### src/rtl/proc_pkg.sv
// Shared types and constants for the processor output-side serial blocks.
package proc_pkg;

  typedef enum logic [1:0] {
    IDLE  = 2'd0,
    SHIFT = 2'd1,
    DONE  = 2'd2
  } shift_state_t;

  localparam logic DEFAULT_IDLE_BIT = 1'b1;

endpackage

### src/rtl/shift_reg_piso.sv
// SIZE-bit parallel-load shift register that zero-fills as it drains toward
// the selected output end.
module shift_reg_piso #(
  parameter int SIZE      = 8,
  parameter bit MSB_FIRST = 1'b1
) (
  input  logic            clk,
  input  logic            Reset,
  input  logic            load,
  input  logic            shift,
  input  logic [SIZE-1:0] D,
  output logic            outBit
);

  logic [SIZE-1:0] shreg;
  logic [SIZE-1:0] shifted;

  // The output end and the shift direction are chosen at elaboration time.
  if (MSB_FIRST) begin : gMsbFirst
    assign shifted = {shreg[SIZE-2:0], 1'b0};
    assign outBit  = shreg[SIZE-1];
  end else begin : gLsbFirst
    assign shifted = {1'b0, shreg[SIZE-1:1]};
    assign outBit  = shreg[0];
  end

  always_ff @(posedge clk) begin
    if (Reset) begin
      shreg <= '0;
    end else if (load) begin
      shreg <= D;
    end else if (shift) begin
      shreg <= shifted;
    end
  end

endmodule

### src/rtl/piso_shift_out.sv
// Parallel-in/serial-out reader: captures a word on load and streams it one
// bit per accepted valid/ready beat, reporting busy/done to the control unit.
import proc_pkg::*;

module piso_shift_out #(
  parameter int   SIZE      = 8,
  parameter bit   MSB_FIRST = 1'b1,
  parameter logic IDLE_BIT  = DEFAULT_IDLE_BIT
) (
  input  logic            clk,
  input  logic            Reset,
  input  logic            load,
  input  logic [SIZE-1:0] D,
  output logic            sOut,
  output logic            sValid,
  input  logic            sReady,
  output logic            busy,
  output logic            done
);

  localparam int CNT_W = $clog2(SIZE + 1);

  shift_state_t     state;
  logic [CNT_W-1:0] cnt;
  logic             shBit;
  logic             loadAccept;
  logic             beat;
  logic             lastBeat;

  // A load is only honoured when no word is in flight, so SHIFT never gets corrupted.
  assign loadAccept = load && ((state == IDLE) || (state == DONE));
  assign beat       = (state == SHIFT) && sReady;
  assign lastBeat   = beat && (cnt == CNT_W'(1));

  always_ff @(posedge clk) begin
    if (Reset) begin
      state <= IDLE;
      cnt   <= '0;
    end else begin
      case (state)
        IDLE: begin
          if (loadAccept) begin
            state <= SHIFT;
            cnt   <= CNT_W'(SIZE);
          end
        end
        SHIFT: begin
          if (beat) begin
            cnt <= cnt - CNT_W'(1);
            if (lastBeat) begin
              state <= DONE;
            end
          end
        end
        DONE: begin
          if (loadAccept) begin
            state <= SHIFT;
            cnt   <= CNT_W'(SIZE);
          end else begin
            state <= IDLE;
          end
        end
        default: begin
          state <= IDLE;
          cnt   <= '0;
        end
      endcase
    end
  end

  shift_reg_piso #(
    .SIZE     (SIZE),
    .MSB_FIRST(MSB_FIRST)
  ) uShiftReg (
    .clk   (clk),
    .Reset (Reset),
    .load  (loadAccept),
    .shift (beat),
    .D     (D),
    .outBit(shBit)
  );

  // All status outputs decode straight from the registered state.
  assign sValid = (state == SHIFT);
  assign busy   = (state == SHIFT);
  assign done   = (state == DONE);
  assign sOut   = sValid ? shBit : IDLE_BIT;

endmodule

### config.mk
export PLATFORM = asap7
export DESIGN_NAME = piso_shift_out
export DESIGN_NICKNAME = d
export VERILOG_FILES = /design/src/rtl/proc_pkg.sv /design/src/rtl/shift_reg_piso.sv /design/src/rtl/piso_shift_out.sv
export SDC_FILE = /design/constraint.sdc
export NUM_CORES = 1
export LEC_CHECK = 0
export BUFFER_PORTS_ARGS = -buffer_cell BUFx2_ASAP7_75t_R
export CAP_MARGIN = 20
export CORE_MARGIN = 1
export CORE_UTILIZATION = 50
export CORNER = TC
export CTS_CLUSTER_SIZE = 40
export DETAILED_ROUTE_END_ITERATION = 8
export PLACE_DENSITY = 0.74
export SYNTH_ARGS = -nofsm -noshare
export SYNTH_HDL_FRONTEND = slang
export SYNTH_SLANG_ARGS = --single-unit
### constraint.sdc
# times in ps, capacitances in fF
create_clock -name clk -period 200 [get_ports clk]
set_input_delay 10 -clock clk [delete_from_list [all_inputs] [get_ports clk]]
set_output_delay 10 -clock clk [all_outputs]
set_load 2 [all_outputs]
### asap7_excerpts/config.mk
# Excerpt of asap7/config.mk
# A value set with ?= is a default, which the design's own settings replace.
export DONT_USE_CELLS          = *x1p*_ASAP7* *xp*_ASAP7*
export DONT_USE_CELLS          += SDF* ICG*
export IO_PLACER_H             ?= M4
export IO_PLACER_V             ?= M5
export MIN_ROUTING_LAYER       ?= M2
export MIN_CLK_ROUTING_LAYER   ?= M4
export MAX_ROUTING_LAYER       ?= M7
### asap7_excerpts/tech.lef
# Excerpt of asap7/lef/asap7_tech_1x_201209.lef
LAYER M1
  TYPE ROUTING ;
  DIRECTION VERTICAL ;
  PITCH 0.036 ;
  WIDTH 0.018 ;
END M1
LAYER M2
  TYPE ROUTING ;
  DIRECTION HORIZONTAL ;
  WIDTH 0.018 ;
  PITCH 0.045 0.036 ;
END M2
LAYER M3
  TYPE ROUTING ;
  DIRECTION VERTICAL ;
  PITCH 0.036 ;
  WIDTH 0.018 ;
END M3
LAYER M4
  TYPE ROUTING ;
  DIRECTION HORIZONTAL ;
  PITCH 0.048 ;
  WIDTH 0.024 ;
END M4
LAYER M5
  TYPE ROUTING ;
  DIRECTION VERTICAL ;
  PITCH 0.048 ;
  WIDTH 0.024 ;
END M5
LAYER M6
  TYPE ROUTING ;
  DIRECTION HORIZONTAL ;
  PITCH 0.064 ;
  WIDTH 0.032 ;
END M6
LAYER M7
  TYPE ROUTING ;
  DIRECTION VERTICAL ;
  PITCH 0.064 ;
  WIDTH 0.032 ;
  TYPE ROUTING ;
  DIRECTION VERTICAL ;
END M7
# Excerpt of asap7/lef/asap7sc7p5t_28_R_1x_220121a.lef
SITE asap7sc7p5t
  CLASS CORE ;
  SIZE 0.054 BY 0.270 ;
END asap7sc7p5t
### asap7_excerpts/setRC.tcl
# Excerpt of asap7/setRC.tcl
# Resistance in kohm and capacitance in fF, per um of wire. Final timing uses extracted values instead.
set_layer_rc -layer M2 -resistance 4.62311E-02 -capacitance 1.84542E-01
set_layer_rc -layer M3 -resistance 3.63251E-02 -capacitance 1.53955E-01
set_layer_rc -layer M4 -resistance 2.03083E-02 -capacitance 1.89434E-01
set_layer_rc -layer M5 -resistance 1.93005E-02 -capacitance 1.71593E-01
set_layer_rc -layer M6 -resistance 1.18619E-02 -capacitance 1.76146E-01
set_layer_rc -layer M7 -resistance 1.25311E-02 -capacitance 1.47030E-01
set_wire_rc -signal -resistance 3.23151E-02 -capacitance 1.73323E-01
set_wire_rc -clock -resistance 5.13971E-02 -capacitance 1.44549E-01
### asap7_excerpts/cells.lib
/* Excerpt of the cell library that the flow read, with its values unchanged. It holds, for a
   selection of cell families, the type with the most instances after synthesis (run 1). Some cells
   of the worst setup path after layout (run 1) are included. Some of that path's arcs have their
   delay table, with only the index points near the path's slews and loads. Of an arc's conditions,
   only those that set its delay on the path are kept. The other tables are samples, cut to their
   first index points. Units and nominal conditions, the same in each file, are given once. Other
   cells, attributes and tables are omitted. */
/* asap7/lib/NLDM/asap7sc7p5t_AO_RVT_TT_nldm_211120.lib.gz */
library (asap7sc7p5t_AO_RVT_TT_nldm_211120) {
  delay_model : table_lookup;
  capacitive_load_unit (1,ff);
  leakage_power_unit : "1pW";
  time_unit : "1ps";
  voltage_unit : "1V";
  input_threshold_pct_fall : 50;
  input_threshold_pct_rise : 50;
  nom_temperature : 25;
  nom_voltage : 0.7;
  output_threshold_pct_fall : 50;
  output_threshold_pct_rise : 50;
  slew_lower_threshold_pct_fall : 10;
  slew_lower_threshold_pct_rise : 10;
  slew_upper_threshold_pct_fall : 90;
  slew_upper_threshold_pct_rise : 90;
  operating_conditions (PVT_0P7V_25C) {
    process : 1;
    temperature : 25;
    voltage : 0.7;
  }
  lu_table_template (delay_template_7x7_x1) {
    variable_1 : input_net_transition;
    variable_2 : total_output_net_capacitance;
  }
  cell (AO21x1_ASAP7_75t_R) {
    area : 0.08748;
    pin (Y) {
      direction : output;
      function : "(A1 * A2) + (B)";
      timing () {
        related_pin : "B";
        timing_sense : positive_unate;
        timing_type : combinational;
        when : "(!A1 * A2)";
        cell_fall (delay_template_7x7_x1) {
          index_1 ("5, 10, 20");
          index_2 ("0.72, 1.44");
          values ( \
            "20.81, 23.8612", \
            "22.0584, 25.1099", \
            "24.6174, 27.6486" \
          );
        }
      }
    }
    pin (A1) {
      direction : input;
      capacitance : 0.556025;
    }
    pin (A2) {
      direction : input;
      capacitance : 0.57002;
    }
    pin (B) {
      direction : input;
      capacitance : 0.570737;
    }
  }
  cell (AO32x1_ASAP7_75t_R) {
    area : 0.11664;
    leakage_power () {
      value : 118.948;
    }
    pin (Y) {
      direction : output;
      function : "(A1 * A2 * A3) + (B1 * B2)";
    }
    pin (A1) {
      direction : input;
      capacitance : 0.502399;
    }
    pin (A2) {
      direction : input;
      capacitance : 0.416872;
    }
    pin (A3) {
      direction : input;
      capacitance : 0.465327;
    }
    pin (B1) {
      direction : input;
      capacitance : 0.443051;
    }
    pin (B2) {
      direction : input;
      capacitance : 0.401133;
    }
  }
}
/* asap7/lib/NLDM/asap7sc7p5t_INVBUF_RVT_TT_nldm_220122.lib.gz */
library (asap7sc7p5t_INVBUF_RVT_TT_nldm_211120) {
  lu_table_template (delay_template_7x7_x1) {
    variable_1 : input_net_transition;
    variable_2 : total_output_net_capacitance;
  }
  cell (BUFx3_ASAP7_75t_R) {
    area : 0.08748;
    pin (Y) {
      direction : output;
      function : "A";
      timing () {
        related_pin : "A";
        timing_sense : positive_unate;
        timing_type : combinational;
        cell_fall (delay_template_7x7_x1) {
          index_1 ("10, 20, 40");
          index_2 ("2.88, 5.76");
          values ( \
            "20.5664, 24.3236", \
            "24.2364, 27.9728", \
            "30.5576, 34.4179" \
          );
        }
      }
    }
    pin (A) {
      direction : input;
      capacitance : 0.62959;
    }
  }
  cell (INVx1_ASAP7_75t_R) {
    area : 0.04374;
    leakage_power () {
      value : 51.1588;
    }
    pin (Y) {
      direction : output;
      function : "!A";
    }
    pin (A) {
      direction : input;
      capacitance : 0.619928;
    }
  }
}
/* asap7/lib/NLDM/asap7sc7p5t_OA_RVT_TT_nldm_211120.lib.gz */
library (asap7sc7p5t_OA_RVT_TT_nldm_211120) {
  lu_table_template (delay_template_7x7_x1) {
    variable_1 : input_net_transition;
    variable_2 : total_output_net_capacitance;
  }
  cell (OA211x2_ASAP7_75t_R) {
    area : 0.11664;
    pin (Y) {
      direction : output;
      function : "(A1 * B * C) + (A2 * B * C)";
      timing () {
        related_pin : "C";
        timing_sense : positive_unate;
        timing_type : combinational;
        when : "(A1 * A2 * B)";
        cell_fall (delay_template_7x7_x1) {
          index_1 ("5, 10");
          index_2 ("1.44, 2.88");
          values ( \
            "37.0058, 41.0607", \
            "38.6479, 42.7264" \
          );
        }
      }
    }
    pin (A1) {
      direction : input;
      capacitance : 0.488092;
    }
    pin (A2) {
      direction : input;
      capacitance : 0.516908;
    }
    pin (B) {
      direction : input;
      capacitance : 0.393812;
    }
    pin (C) {
      direction : input;
      capacitance : 0.404454;
    }
  }
}
/* asap7/lib/NLDM/asap7sc7p5t_SEQ_RVT_TT_nldm_220123.lib */
library (asap7sc7p5t_SEQ_RVT_TT_nldm_220123) {
  lu_table_template (delay_template_7x7) {
    variable_1 : input_net_transition;
    variable_2 : total_output_net_capacitance;
  }
  power_lut_template (passive_power_template_7x1) {
    variable_1 : input_transition_time;
  }
  cell (DFFHQNx1_ASAP7_75t_R) {
    area : 0.2916;
    leakage_power () {
      value : 229.737;
    }
    pin (QN) {
      direction : output;
      function : "IQN";
      timing () {
        related_pin : "CLK";
        timing_sense : non_unate;
        timing_type : rising_edge;
        cell_fall (delay_template_7x7) {
          index_1 ("20, 40, 80");
          index_2 ("0.72, 1.44, 2.88");
          values ( \
            "50.4067, 55.6394, 63.9543", \
            "56.0443, 61.2689, 69.5821", \
            "63.7522, 69.0054, 77.3232" \
          );
        }
      }
    }
    pin (CLK) {
      direction : input;
      capacitance : 0.474736;
      internal_power () {
        when : "(!D * !QN)";
        fall_power (passive_power_template_7x1) {
          index_1 ("5, 10, 20");
          values ( \
            "0.573837, 0.570405, 0.564506" \
          );
        }
      }
    }
    pin (D) {
      direction : input;
      capacitance : 0.558822;
    }
    ff (IQN,IQNN) {
      clocked_on : "CLK";
      next_state : "!D";
    }
  }
}
/* asap7/lib/NLDM/asap7sc7p5t_SIMPLE_RVT_TT_nldm_211120.lib.gz */
library (asap7sc7p5t_SIMPLE_RVT_TT_nldm_211120) {
  lu_table_template (delay_template_7x7_x1) {
    variable_1 : input_net_transition;
    variable_2 : total_output_net_capacitance;
  }
  cell (AND3x1_ASAP7_75t_R) {
    area : 0.08748;
    leakage_power () {
      value : 100.76;
    }
    pin (Y) {
      direction : output;
      function : "(A * B * C)";
    }
    pin (A) {
      direction : input;
      capacitance : 0.589755;
    }
    pin (B) {
      direction : input;
      capacitance : 0.553015;
    }
    pin (C) {
      direction : input;
      capacitance : 0.55229;
    }
  }
  cell (NAND2x1_ASAP7_75t_R) {
    area : 0.08748;
    pin (Y) {
      direction : output;
      function : "(!A) + (!B)";
      timing () {
        related_pin : "B";
        timing_sense : negative_unate;
        timing_type : combinational;
        cell_fall (delay_template_7x7_x1) {
          index_1 ("40, 80, 160");
          index_2 ("0.72, 1.44");
          values ( \
            "12.9037, 16.8992", \
            "15.9811, 21.3879", \
            "19.2702, 26.6206" \
          );
        }
      }
    }
    pin (A) {
      direction : input;
      capacitance : 0.990183;
    }
    pin (B) {
      direction : input;
      capacitance : 0.990331;
    }
  }
  cell (NAND2x2_ASAP7_75t_R) {
    area : 0.1458;
    pin (Y) {
      direction : output;
      function : "(!A) + (!B)";
      timing () {
        related_pin : "A";
        timing_sense : negative_unate;
        timing_type : combinational;
        cell_rise (delay_template_7x7_x1) {
          index_1 ("10, 20");
          index_2 ("5.76, 11.52");
          values ( \
            "20.89, 32.3737", \
            "24.5359, 36.0475" \
          );
        }
      }
    }
    pin (A) {
      direction : input;
      capacitance : 1.92205;
    }
    pin (B) {
      direction : input;
      capacitance : 2.03952;
    }
  }
}
# Word-level counts from Yosys, hierarchy flattened
# Cells that the tools add are included.
op_classes:
  add_sub_neg: 1
  eq_ne: 7
  mux: 11
  reduce_logical: 9
op_table:
  columns: ["op", "n"]
  rows:
  - ["two-way mux 8 bit", 2]
  - ["two-way mux 4 bit", 2]
  - ["one-hot mux 4 bit (2 select lines)", 1]
  - ["two-way mux 2 bit", 3]
  - ["!= test 2 x 1 -> 1 bit (second input constant)", 3]
  - ["one-hot mux 2 bit (3 select lines)", 1]
  - ["equality test 4 x 1 -> 1 bit (second input constant)", 1]
  - ["subtractor 4 x 1 -> 4 bit (second input constant)", 1]
  - ["logical AND 1 bit", 3]
  - ["AND reduction 3 bit", 1]
  - ["equality test 2 x 1 -> 1 bit (second input constant)", 1]
  - ["equality test 2 bit (second input constant)", 1]
  - ["logical NOT 2 bit", 1]
  - ["two-way mux 1 bit", 2]
  - ["!= test 2 bit (second input constant)", 1]
  - ["AND reduction 2 bit", 1]
  - ["nonzero test 2 bit", 1]
  - ["OR reduction 2 bit", 1]
  - ["logical OR 1 bit", 1]
word_totals:
  register_bits: 14
  inputBits: 12
  word_cells: 31

# Depth between registers and ports, before layout
# Gate-level depths: netlist (run 1).
depth:
  word_depth: 6
  mapped_depth: 5
  ltp_nobuf: 4

# Hierarchy
# A second synthesis (run 1) with hierarchy kept.
unflattened:
  hier_cells: 94
  area_unflattened_um2: 11.766
modules_own_cells:
  columns: ["mod", "instances", "cells_each", "area_per_inst_um2"]
  rows:
  - ["shift_reg_piso", 1, 46, 6.109]
  - ["piso_shift_out", 1, 48, 5.657]

# Worst setup path after synthesis (run 1)
# No wires, ideal clock.
synth_timing:
  path_kind: "flip-flop to flip-flop"
  startpoint: "register state[0]"
  endpoint: "register cnt[0]"
  setup_ps: 18.4
  arrival_ps: 171.5
  path_slack_ps: 10.1
  stages_incl_launch_ff: 5
  path_buffers: 0
  period_less_slack_ps: 189.9
  cell_sequence: "DFFHQNx1 > INVx3 > AND3x2 > OA21x2 > OA21x2"
synth_between:
  elab_chain_len: 5
  elab_cells_between_ends: 11
  cone_classes: "4 x eq/ne; 1 x mux; 6 x reduce/logical"
synth_lines:
  columns: ["element", "line_no", "text"]
  rows:
  - ["start, declared", "piso_shift_out.sv:23", "shift_state_t state;"]
  - ["start signal, assigned", "piso_shift_out.sv:37", "state <= IDLE;"]
  - ["start signal, assigned", "piso_shift_out.sv:43", "state <= SHIFT;"]
  - ["start signal, assigned", "piso_shift_out.sv:51", "state <= DONE;"]
  - ["equality test 2 bit / logical NOT 2 bit (equally long branches)", "piso_shift_out.sv:31, piso_shift_out.sv:40", null]
  - ["logical OR 1 bit", "piso_shift_out.sv:31", "assign loadAccept = load && ((state == IDLE) || (state == DONE));"]
  - ["logical AND 1 bit", "piso_shift_out.sv:31", null]
  - ["!= test 2 x 1 -> 1 bit (no line)", null, null]
  - ["AND reduction 2 bit (no line)", null, null]
  - ["end signal, assigned", "piso_shift_out.sv:44", "cnt <= CNT_W'(SIZE);"]
  - ["end signal, assigned", "piso_shift_out.sv:49", "cnt <= cnt - CNT_W'(1);"]
  - ["end signal, assigned", "piso_shift_out.sv:58", "cnt <= CNT_W'(SIZE);"]
  - ["end, declared", "piso_shift_out.sv:24", "logic [CNT_W-1:0] cnt;"]
# Several ways; a longest one is shown, not always the timed one.
# A chain may end at the register's enable or synchronous reset.

# Final worst setup path (run 1)
layout_timing:
  startpoint: "register state[0]"
  endpoint: "register cnt[3]"
# The elaborated chain is that of the path after synthesis.

# Use of the excerpt's cells after synthesis (run 1)
synth_cells_by_type:
  columns: ["cell_type", "n", "area_um2"]
  rows:
  - ["DFFHQNx1", 14, 4.082]
  - ["AND3x1", 10, 0.875]
  - ["INVx1", 10, 0.437]
  - ["AO32x1", 8, 0.933]
  - ["NAND2x1", 4, 0.350]
  - ["OA211x2", 2, 0.233]
  - ["AO21x1", 2, 0.175]
  - ["NAND2x2", 1, 0.146]
  - ["BUFx3", 1, 0.087]
  - ["other types (16)", 32, 3.805]
  - ["total", 84, 11.125]

# Cell delays on the worst setup path of the routed design (run 1)
# Loads are pin plus wire capacitance. Wire resistance can move a delay away from a plain table lookup.
layout_launch:
  path_kind: "flip-flop to flip-flop"
  launch_clock_arrival_ps: 41.7
layout_path_arcs:
  columns: ["cell_type", "pins", "edge_in_out", "wire_delay_in_ps", "input_slew_ps", "fanout", "output_load_fF", "cell_delay_ps", "t_out_ps"]
  rows:
  - ["DFFHQNx1", "CLK to QN", "rise to fall", 0.0, 24.2, 2, 2.04, 60.2, 101.9]
  - ["BUFx3", "A to Y", "fall to fall", 0.1, 29.7, 6, 5.11, 30.0, 132.1]
  - ["NAND2x2", "A to Y", "fall to rise", 0.5, 17.3, 10, 8.21, 27.8, 160.3]
  - ["NAND2x1", "B to Y", "rise to fall", 2.2, 45.5, 1, 0.73, 13.3, 175.9]
  - ["AO21x1", "B to Y", "fall to fall", 0.1, 15.4, 1, 0.49, 22.4, 198.4]
  - ["OA211x2", "C to Y", "fall to fall", 0.0, 8.2, 1, 0.71, 36.0, 234.4]
layout_path_end:
  arrival_ps: 234.5
  required_ps: 238.7
  path_slack_ps: 4.2

==> results of run 1 <==
[flip-flops by register name (all words and copies together) (netlist names)]
register	flops
state	2
cnt	4
uShiftReg.shreg	8
[critical path, delay by kind of cell, from the launching register on]
kind / cells / cell delay [ps]
buffers and inverters: 1 / 30
and+or+nand+nor: 2 / 41
AOI/OAI and AO/OA: 2 / 58
DFF: 1 / 60
[logic make-up after synthesis]
logic type	Yosys count	synth area share, %
simple gates	33	31.3
compound gates	19	19.7
buf+inv	17	10.9
flops	14	36.7
xor+xnor	1	1.44
[area by class of cell]
| type | instances | area share [%] |
|---|---|---|
| well taps | 34 | 7.14 |
| repair buffers | 26 | 15.1 |
| clock buffers | 3 | 1.58 |
| inverters | 12 | 4.31 |
| multi-input cells | 53 | 42.4 |
| flip-flops and latches | 14 | 29.4 |
[how the worst max path moves through the flow]
stage	startpoint	endpoint	depth (start not counted)
4_1_cts	state[0]	sOut	5
2_1_floorplan	state[0]	cnt[0]	4
6_report	state[0]	cnt[3]	5
3_3_place_gp	state[0]	cnt[0]	5
5_1_grt	state[0]	sOut	5
3_5_place_dp	state[0]	cnt[0]	5
[metrics by stage]
stage	hold WS [ps]	worst slack (ps)
final	6.14	4.19
after global routing	4.92	-0.336
after CTS	6.28	0.256
after detailed placement	38.5	0.693
after global placement	37.3	5.05
after floorplan	20.4	10.1
[power groups by stage]
stage | registers [W] | clock network, W | logic (W)
global placement | 0.0000998 | 0 | 0.0000508
floorplan | 0.000100 | 0 | 0.0000418
detailed placement | 0.0000998 | 0 | 0.0000514
global route | 0.0000969 | 0.0000433 | 0.0000572
finish | 0.0000966 | 0.0000411 | 0.0000550
CTS | 0.0000965 | 0.0000410 | 0.0000532
[cells in the final DEF, fill, tap and decap left out, types with 3 or more instances in the layout]
master / synthesis / routed
AND2x2: 4 / 3
AND3x1: 10 / 10
AO32x1: 8 / 8
BUFx2: 2 / 19
BUFx3: 1 / 9
DFFHQNx1: 14 / 14
INVx1: 10 / 10
NAND2x1: 4 / 4
NOR2x1: 3 / 3
NOR3x1: 7 / 7
OA21x2: 4 / 4
[per-layer routing]
layer  up-vias  GRT usage [%]  wire length (um)
M6           0              0                 0
M2         441           12.8                77
M3          54           11.4                97
M1         344              -                 -
M7           -              0                 0
M5           0           3.08                10
M4          12           2.82                22
[what timing repair did]
action | 4_1_cts | 5_1_grt
resized for setup | 1 | 3
hold endpoints to repair | 2 | 0
setup endpoints to repair | 1 | 1
hold buffers | 2 | 0
setup buffers | 1 | 2
==> results.ini, run 1 <==
[layout]
drive_gt1_share_pct = 40.7
num_antenna_cells = 0
final_area_um2 = 13.9
nets = 122
area_growth_pct = 24.8
multiInputGateArea_um2 = 5.89
fin_cells = 142
fillers = 114
utilization_pct = 65.1
seq_area_um2 = 4.08

[placed_design]
port_buffers = 15
place_area_um2 = 13.2
dpl.hpwl_um = 153
placed_cells = 134
gp_congestion = 0.471

[power_and_ir_drop]
p_int_w = 0.000136
p_sw_share_pct = 29.5
vdd_drop_max_v = 0.00612
p_per_area_mw_per_mm2 = 13900
p_leak_nw = 11.2
pwr-share-seq_pct = 50.1
power_switching_w = 0.0000568
p_total_w = 0.000193
pwr-share-clk_pct = 21.4
power_frac_comb_pct = 28.5

[timing]
post-route-min-period_ps = 196
setup_viol = 0
fmax_mhz = 5110
fin_skew_ps = 2.80
finalHoldViolCount = 0
drv_slew = 0
period_share_pct = 97.9
maxSlewHeadroom_pct = 79.5
tightest_slew_ps = 65.5
rsz0062_at_grt = true
finalSetupTns_ps = 0

[floorplanning]
core_area_um2 = 21.3
dieArea_um2 = 45.1
die_w_um = 6.72
ios = 16
die_h_um = 6.72
start_util_pct = 52.2
rows = 17

[drt]
wl_per_cell_um = 1.46
routed_wl_um = 207
drc_errors = 0
postRouteAntennaNets = 0
firstDrtPassIters = 2
vias = 851
vias_per_cell = 5.99
drt_iter0_markers = 12

[worst_setup_path]
crit_path_end_kind = flip-flop
critPathMaxFanout = 10
critPathKind = reg -> reg
crit_slowest_cell = DFFHQNx1
worstRegToRegCells = 5
path_cells = BUFx3, NAND2x2, NAND2x1, AO21x1, OA211x2
cp-start-kind = flip-flop
ff2ff_setup_slack_ps = 4
crit_arrival_ps = 235
cp_data_required_time_ps = 239
r2r-start = state[0]
max_stage_delay_ps = 60
r2r_end = cnt[3]

[synth]
synth.area.top_cells = DFFHQNx1 37%, NOR3x1 10%, AO32x1 8.4%, AND3x1 7.9%, INVx1 3.9%
yosys_most_used_dff = DFFHQNx1
ys.warnings.count = 1
syn-num-nets = 96
synth_top_area_share_pct = 36.7
ys_seq_area_share_pct = 36.7
ys_async_sr_fraction_pct = 0
synth.ff_latch_count = 14
synth_area_um2 = 11.1
syn_inst = 84
syn_area_per_cell_um2 = 0.132
ys_types = 25
yosys.area.top_type = DFFHQNx1
ys_top_cells_by_count = 14 x DFFHQNx1, 10 x AND3x1, 10 x INVx1, 8 x AO32x1, 7 x NOR3x1
synth_most_common_cell = DFFHQNx1

[clocking]
clk_path_buf_depth = 2
htreeDepth = 1
clk_latency_ps = 42
cts.reportedPaths.clkPinSlew_ps = 25
cts_made_buffers = 3
cts.sinks = 14
cts-root-buf = BUFx2
cts_tree = done

[global_route]
grt_start_max_net_pins = 11
grt_pass1_wl_um = 334
grt_usage_pct = 6.10
gr-total-overflow = 0
grt_pass1_vias = 809

[hold_path]
min_delay_path_depth = 3
hp-class = in -> reg
hold_path_startpoint = D[0]
min_to = uShiftReg.shreg[0]

[status]
outcome = complete, no violations

[job]
drv_cap = 0

Power figures use the tool's default switching activity.
==> run 2: changes to the inputs <==
- clock period: 200 -> 184 ps (I/O delays scaled with it)
==> run 2 against run 1 <==
  * The flow now finishes with violations (setup timing)
  * Die area unchanged
  * Final area up 3.8%
  * Sequential cell count unchanged
  * First-iteration DRC count is 140% higher
  * Combinational power up 14%
  * Global-route usage down 0.23 points
  * Register-to-register slack worse by 21 ps
  * Power up 17%
  * Worst hold slack worse by 1.3 ps
  * Critical endpoint is now sOut
  * Highest routed layer unchanged
==> results.ini, run 2 (synthesis results as in run 1) <==
[worst_setup_path]
critPathMaxFanout = 6  ; -4
critPathKind = reg -> out
ff2ff_setup_slack_ps = -17  ; -21 ps
crit_arrival_ps = 192  ; -42 ps
crit_path_end_kind = output pin
cp-start-kind = flip-flop
cp_data_required_time_ps = 175  ; -64 ps

[power_and_ir_drop]
p_sw_share_pct = 28.4  ; -1.0 points
power_switching_w = 0.0000639  ; +12%
p_total_w = 0.000225  ; +17%
pwr-share-seq_pct = 47.0  ; -3.1 points
pwr-share-clk_pct = 25.0  ; +3.6 points
p_int_w = 0.000161  ; +18%
p_leak_nw = 12.1  ; +8.0%
vdd_drop_max_v = 0.00664  ; +8.4%
p_per_area_mw_per_mm2 = 15600  ; +12%
power_frac_comb_pct = 28.0  ; -0.5 points

[clocking]
cts.sinks = 14  ; unchanged
clk_latency_ps = 42  ; about the same
htreeDepth = 1  ; unchanged
cts.reportedPaths.clkPinSlew_ps = 26  ; about the same
cts-root-buf = BUFx2
cts_tree = done
cts_made_buffers = 3  ; unchanged
clk_path_buf_depth = 2  ; unchanged

[drt]
vias_per_cell = 5.74  ; -4.3%
m2_length_um = 80  ; +3.9%
wl_m3_um = 87  ; -10%
wl_per_cell_um = 1.33  ; -8.7%
drt_iter0_markers = 29  ; +17
drc_errors = 0  ; unchanged
wl_m4_um = 22  ; unchanged
vias = 832  ; -2.2%
routed_wl_um = 193  ; -6.8%
postRouteAntennaNets = 0  ; unchanged
firstDrtPassIters = 2  ; unchanged

[job]
drv_cap = 0  ; unchanged

[timing]
fmax_mhz = 4970
maxSlewHeadroom_pct = 79.2  ; -0.37 points
period_share_pct = 109
finalHoldViolCount = 0  ; unchanged
setup_viol = 15  ; +15
rsz0062_at_grt = true
fin_ws_ps = -17.4  ; -21.5 ps
tightest_slew_ps = 66.7  ; +1.18 ps
post-route-min-period_ps = 201
drv_slew = 0  ; unchanged
hold_slack_ps = 4.88  ; -1.27 ps
fin_skew_ps = 2.81  ; +0.0138 ps

[global_route]
gr-total-overflow = 0  ; unchanged
grt_pass1_vias = 790  ; -2.3%
grt_usage_pct = 5.87  ; -0.23 points
grt_pass1_wl_um = 334  ; unchanged
grt_start_max_net_pins = 11  ; unchanged

[placed_design]
port_buffers = 15  ; unchanged
dpl.hpwl_um = 146  ; -4.8%
placed_cells = 136  ; +1.5%
place_area_um2 = 13.4  ; +1.9%
gp_congestion = 0.475  ; +0.79%

[layout]
fin_cells = 145  ; +2.1%
nets = 124  ; +1.6%
final_cell_mix = 18 x BUFx2, 13 x DFFHQNx1, 10 x INVx1, 10 x AND3x1, 9 x BUFx3
reg_top3 = uShiftReg.shreg x8, cnt x4, state x2
num_antenna_cells = 0  ; unchanged
drive_gt1_share_pct = 43.2  ; +2.5 points
regMostFlops = uShiftReg.shreg
area_growth_pct = 29.5
layout_commonest_cell = BUFx2
largest_register_ffs = 8  ; unchanged
final_area_um2 = 14.4  ; +3.8%

[floorplanning]
dieArea_um2 = 45.1  ; unchanged
start_util_pct = 52.2  ; unchanged
die_w_um = 6.72  ; unchanged
core_area_um2 = 21.3  ; unchanged
rows = 17  ; unchanged
ios = 16  ; unchanged
die_h_um = 6.72  ; unchanged

[status]
violations = setup timing
outcome = finished with violations

[hold_path]
hp-class = in -> reg

run 2: changes by cell type in the layout (fill, tap and decap cells not counted):
cell,delta
BUFx2,-1
DFFHQNx2,+1
DFFHQNx1,-1
BUFx4f,+1
AND2x2,-1
INVx3,+1
INVx5,-1
AND2x4,+1
BUFx6f,+3
run 2: stage by stage:
| stage | setup slack (ps) | util (%) | TNS, ps |
|---|---|---|---|
| global route | -23.7 | 67.6 | -262 |
| detailed placement | -14.4 | 62.9 | -109 |
| floorplan | -5.13 | - | -39.6 |
| CTS | -17.5 | 67.6 | -161 |
| finish | -17.4 | 67.6 | -173 |
| global placement | -12.0 | 62.9 | -96.0 |
run 2: critical path, cell delays in order, from the launching register on:
cell	delay, ps
DFFHQNx2	81
INVx3	18
AND2x4	22
NAND2x1	9
BUFx3	20
run 2: layout make-up:
| cell class | instances | area (um2) |
|---|---|---|
| Sequential cell | 14 | 4.10 |
| Inverter | 12 | 0.569 |
| Tap cell | 34 | 0.991 |
| Timing Repair Buffer | 28 | 2.46 |
| Multi-Input combinational cell | 53 | 5.95 |
| Clock buffer | 4 | 0.335 |
| Fill cell | 117 | 6.91 |
run 2: layer usage:
metal | global-route usage, % | up-vias | share of wire [%]
M6 | 0 | 0 | 0
M4 | 2.53 | 9 | 11
M5 | 1.79 | 0 | 1.6
M2 | 14.0 | 420 | 41
M3 | 10.5 | 54 | 45
M7 | 0 | - | 0
M1 | - | 349 | -
run 2: worst paths after layout:
path                 startpoint            endpoint  cells after the start
min reg2reg  uShiftReg.shreg[6]  uShiftReg.shreg[7]                      2
max reg2reg            state[0]              cnt[0]                      4
min                        D[0]  uShiftReg.shreg[0]                      3
max                    state[0]                sOut                      4
run 2: power groups by stage:
stage	Combinational, W	Clock [W]	Sequential [W]
floorplan	0.0000452	0	0.000109
global placement	0.0000577	0	0.000109
detailed placement	0.0000581	0	0.000109
CTS	0.0000629	0.0000569	0.000106
global route	0.0000655	0.0000596	0.000106
finish	0.0000628	0.0000563	0.000106
run 2: timing repair:
item                                    in CTS  in global routing
setup buffers                                3                  0
gates resized for setup                      8                  0
pin swaps                                    2                  2
gates cloned                                 0                  0
hold buffers                                 2                  0
endpoints found under the setup margin      15                 18
endpoints found under the hold margin        2                  0
==> run 3: changes to the inputs <==
--- a/config.mk
+++ b/config.mk
@@ -14,4 +14,5 @@
 export DETAILED_ROUTE_END_ITERATION = 8
 export PLACE_DENSITY = 0.74
+export SKIP_CTS_REPAIR_TIMING = 1
 export SYNTH_ARGS = -nofsm -noshare
 export SYNTH_HDL_FRONTEND = slang
==> constraint.sdc (replaced) <==
# times in ps, capacitances in fF
create_clock -name clk -period 184 [get_ports clk]
set_input_delay 0 -clock clk [delete_from_list [all_inputs] [get_ports clk]]
set_output_delay 0 -clock clk [all_outputs]
set_load 2 [all_outputs]
==> run 3 against run 2 <==
  * The flow still finishes with violations (setup timing)
  * Setup slack gained 5.6 ps
  * Cell count is the same
  * Register-to-register slack gained 5 ps
  * Die area is the same
  * Via count grew 0.60%
  * Combinational power shrank 0.6%
==> results.ini, run 3 (synthesis results as in run 1) <==
[status]
outcome = finished with violations
violations = setup timing

[floorplanning]
start_util_pct = 52.2  ; unchanged
ios = 16  ; unchanged
core_area_um2 = 21.3  ; unchanged
dieArea_um2 = 45.1  ; unchanged
die_h_um = 6.72  ; unchanged
rows = 17  ; unchanged
die_w_um = 6.72  ; unchanged

[layout]
seq_area_um2 = 4.10  ; unchanged
drive_gt1_share_pct = 44.1  ; +0.90 points
regMostFlops = uShiftReg.shreg
nets = 124  ; unchanged
multiInputGateArea_um2 = 6.07  ; +2.0%
fillers = 120  ; +2.6%
num_antenna_cells = 0  ; unchanged
final_cell_mix = 20 x BUFx2, 13 x DFFHQNx1, 10 x INVx1, 10 x AND3x1, 8 x AO32x1
area_growth_pct = 30.3
reg_top3 = uShiftReg.shreg x8, cnt x4, state x2
largest_register_ffs = 8  ; unchanged
layout_commonest_cell = BUFx2

[worst_setup_path]
cp-start-kind = flip-flop
crit_arrival_ps = 234  ; +42 ps
critPathKind = reg -> reg
critPathMaxFanout = 7  ; +1
cp_data_required_time_ps = 222  ; +47 ps
crit_path_end_kind = flip-flop

[timing]
fin_skew_ps = 2.74  ; -0.0727 ps
drv_slew = 0  ; unchanged
fmax_mhz = 5110  ; +2.9%
finalHoldViolCount = 0  ; unchanged
period_share_pct = 106  ; -3.0 points
maxSlewHeadroom_pct = 83.5  ; +4.3 points
fin_ws_ps = -11.8  ; +5.61 ps
hold_slack_ps = 0.496  ; -4.38 ps
tightest_slew_ps = 52.8  ; -13.9 ps
post-route-min-period_ps = 196  ; -5.61 ps
setup_viol = 15  ; unchanged
rsz0062_at_grt = true

[drt]
routed_wl_um = 192  ; -0.52%
drt_iter0_markers = 23  ; -21%
drc_errors = 0  ; unchanged
wl_m4_um = 24  ; +9.1%
vias = 837  ; +0.60%
postRouteAntennaNets = 0  ; unchanged
wl_per_cell_um = 1.32  ; -0.52%
firstDrtPassIters = 2  ; unchanged
wl_m3_um = 85  ; -2.3%
vias_per_cell = 5.77  ; +0.60%
m2_length_um = 77  ; -3.8%

[clocking]
clk_path_buf_depth = 2  ; unchanged
cts_made_buffers = 3  ; unchanged
htreeDepth = 1  ; unchanged
cts_tree = done
cts.sinks = 14  ; unchanged
cts-root-buf = BUFx2
clk_latency_ps = 42  ; about the same
cts.reportedPaths.clkPinSlew_ps = 26  ; about the same

[power_and_ir_drop]
p_int_w = 0.000160  ; -0.29%
pwr-share-seq_pct = 47.1  ; about the same
p_per_area_mw_per_mm2 = 15500  ; -0.88%
p_leak_nw = 12.1  ; +0.30%
pwr-share-clk_pct = 25.1  ; about the same
p_sw_share_pct = 28.4  ; about the same
power_frac_comb_pct = 27.8  ; -0.2 points
power_switching_w = 0.0000637  ; -0.24%
vdd_drop_max_v = 0.00663  ; about the same

[placed_design]
dp_slack_ps = -14.4  ; unchanged
dpl.hpwl_um = 146  ; unchanged
gp_congestion = 0.475  ; unchanged
port_buffers = 15  ; unchanged

[global_route]
grt_pass1_vias = 769  ; -2.7%
grt_usage_pct = 5.69  ; -0.19 points
grt_start_max_net_pins = 11  ; unchanged
grt_pass1_wl_um = 322  ; -3.6%
gr-total-overflow = 0  ; unchanged

[hold_path]
hp-class = in -> reg

[job]
drv_cap = 0  ; unchanged

-- run 3: changes by cell type in the layout (fill, tap and decap cells not counted) --
cell and delta:
AND3x2 -1, AND3x4 +1, BUFx2 +2, BUFx3 -2
OR3x1 -1, OR3x2 +1
-- run 3: metal layers --
metal / GRT usage [%] / part of all wire (%) / vias up
M1: - / - / 349
M2: 13.3 / 40 / 426
M3: 10.2 / 44 / 53
M4: 2.53 / 13 / 9
M5: 1.99 / 2.1 / 0
M6: 0 / 0 / 0
M7: 0 / 0 / -
-- run 3: layout make-up --
cell class              instances  share of cell area, %
well taps                      34                   6.84
clock buffers                   4                   2.31
repair buffers                 28                   16.8
flip-flops and latches         14                   28.3
inverters                      12                   3.92
multi-input cells              53                   41.9
-- run 3: worst max-delay path, stage by stage (launching register included) --
cell      delay, ps
DFFHQNx2         80
BUFx6f           28
NAND2x2          16
BUFx6f           23
AND3x1           28
NOR3x1           15
-- run 3: power by group through the flow --
stage / registers, W / clock network, W / logic (W)
4_1_cts: 0.000105 / 0.0000569 / 0.0000583
6_report: 0.000106 / 0.0000562 / 0.0000624
3_5_place_dp: 0.000109 / 0 / 0.0000581
2_1_floorplan: 0.000109 / 0 / 0.0000452
3_3_place_gp: 0.000109 / 0 / 0.0000577
5_1_grt: 0.000106 / 0.0000596 / 0.0000650
-- run 3: final timing paths --
kind | from | end | slack, ps | cells past startpoint
worst max-delay path | state[0] | uShiftReg.shreg[6] | -12 | 5
worst min-delay path | sReady | state[0] | 0.5 | 3
worst max register to register | state[0] | uShiftReg.shreg[6] | -12 | 5
worst min register to register | uShiftReg.shreg[6] | uShiftReg.shreg[7] | 74 | 2
-- run 3: per-stage QoR --
step / area (um2) / util [%] / std cells / total power [W] / setup TNS, ps
detailed placement: 13.4 / 62.9 / 136 / 0.000167 / -109
floorplan: 11.1 / - / 84 / 0.000154 / -39.6
global placement: 13.4 / 62.9 / 136 / 0.000167 / -96.0
finish: 14.5 / 68.0 / 145 / 0.000224 / -122
CTS: 13.7 / 64.4 / 140 / 0.000221 / -139
global route: 14.5 / 68.0 / 145 / 0.000231 / -196
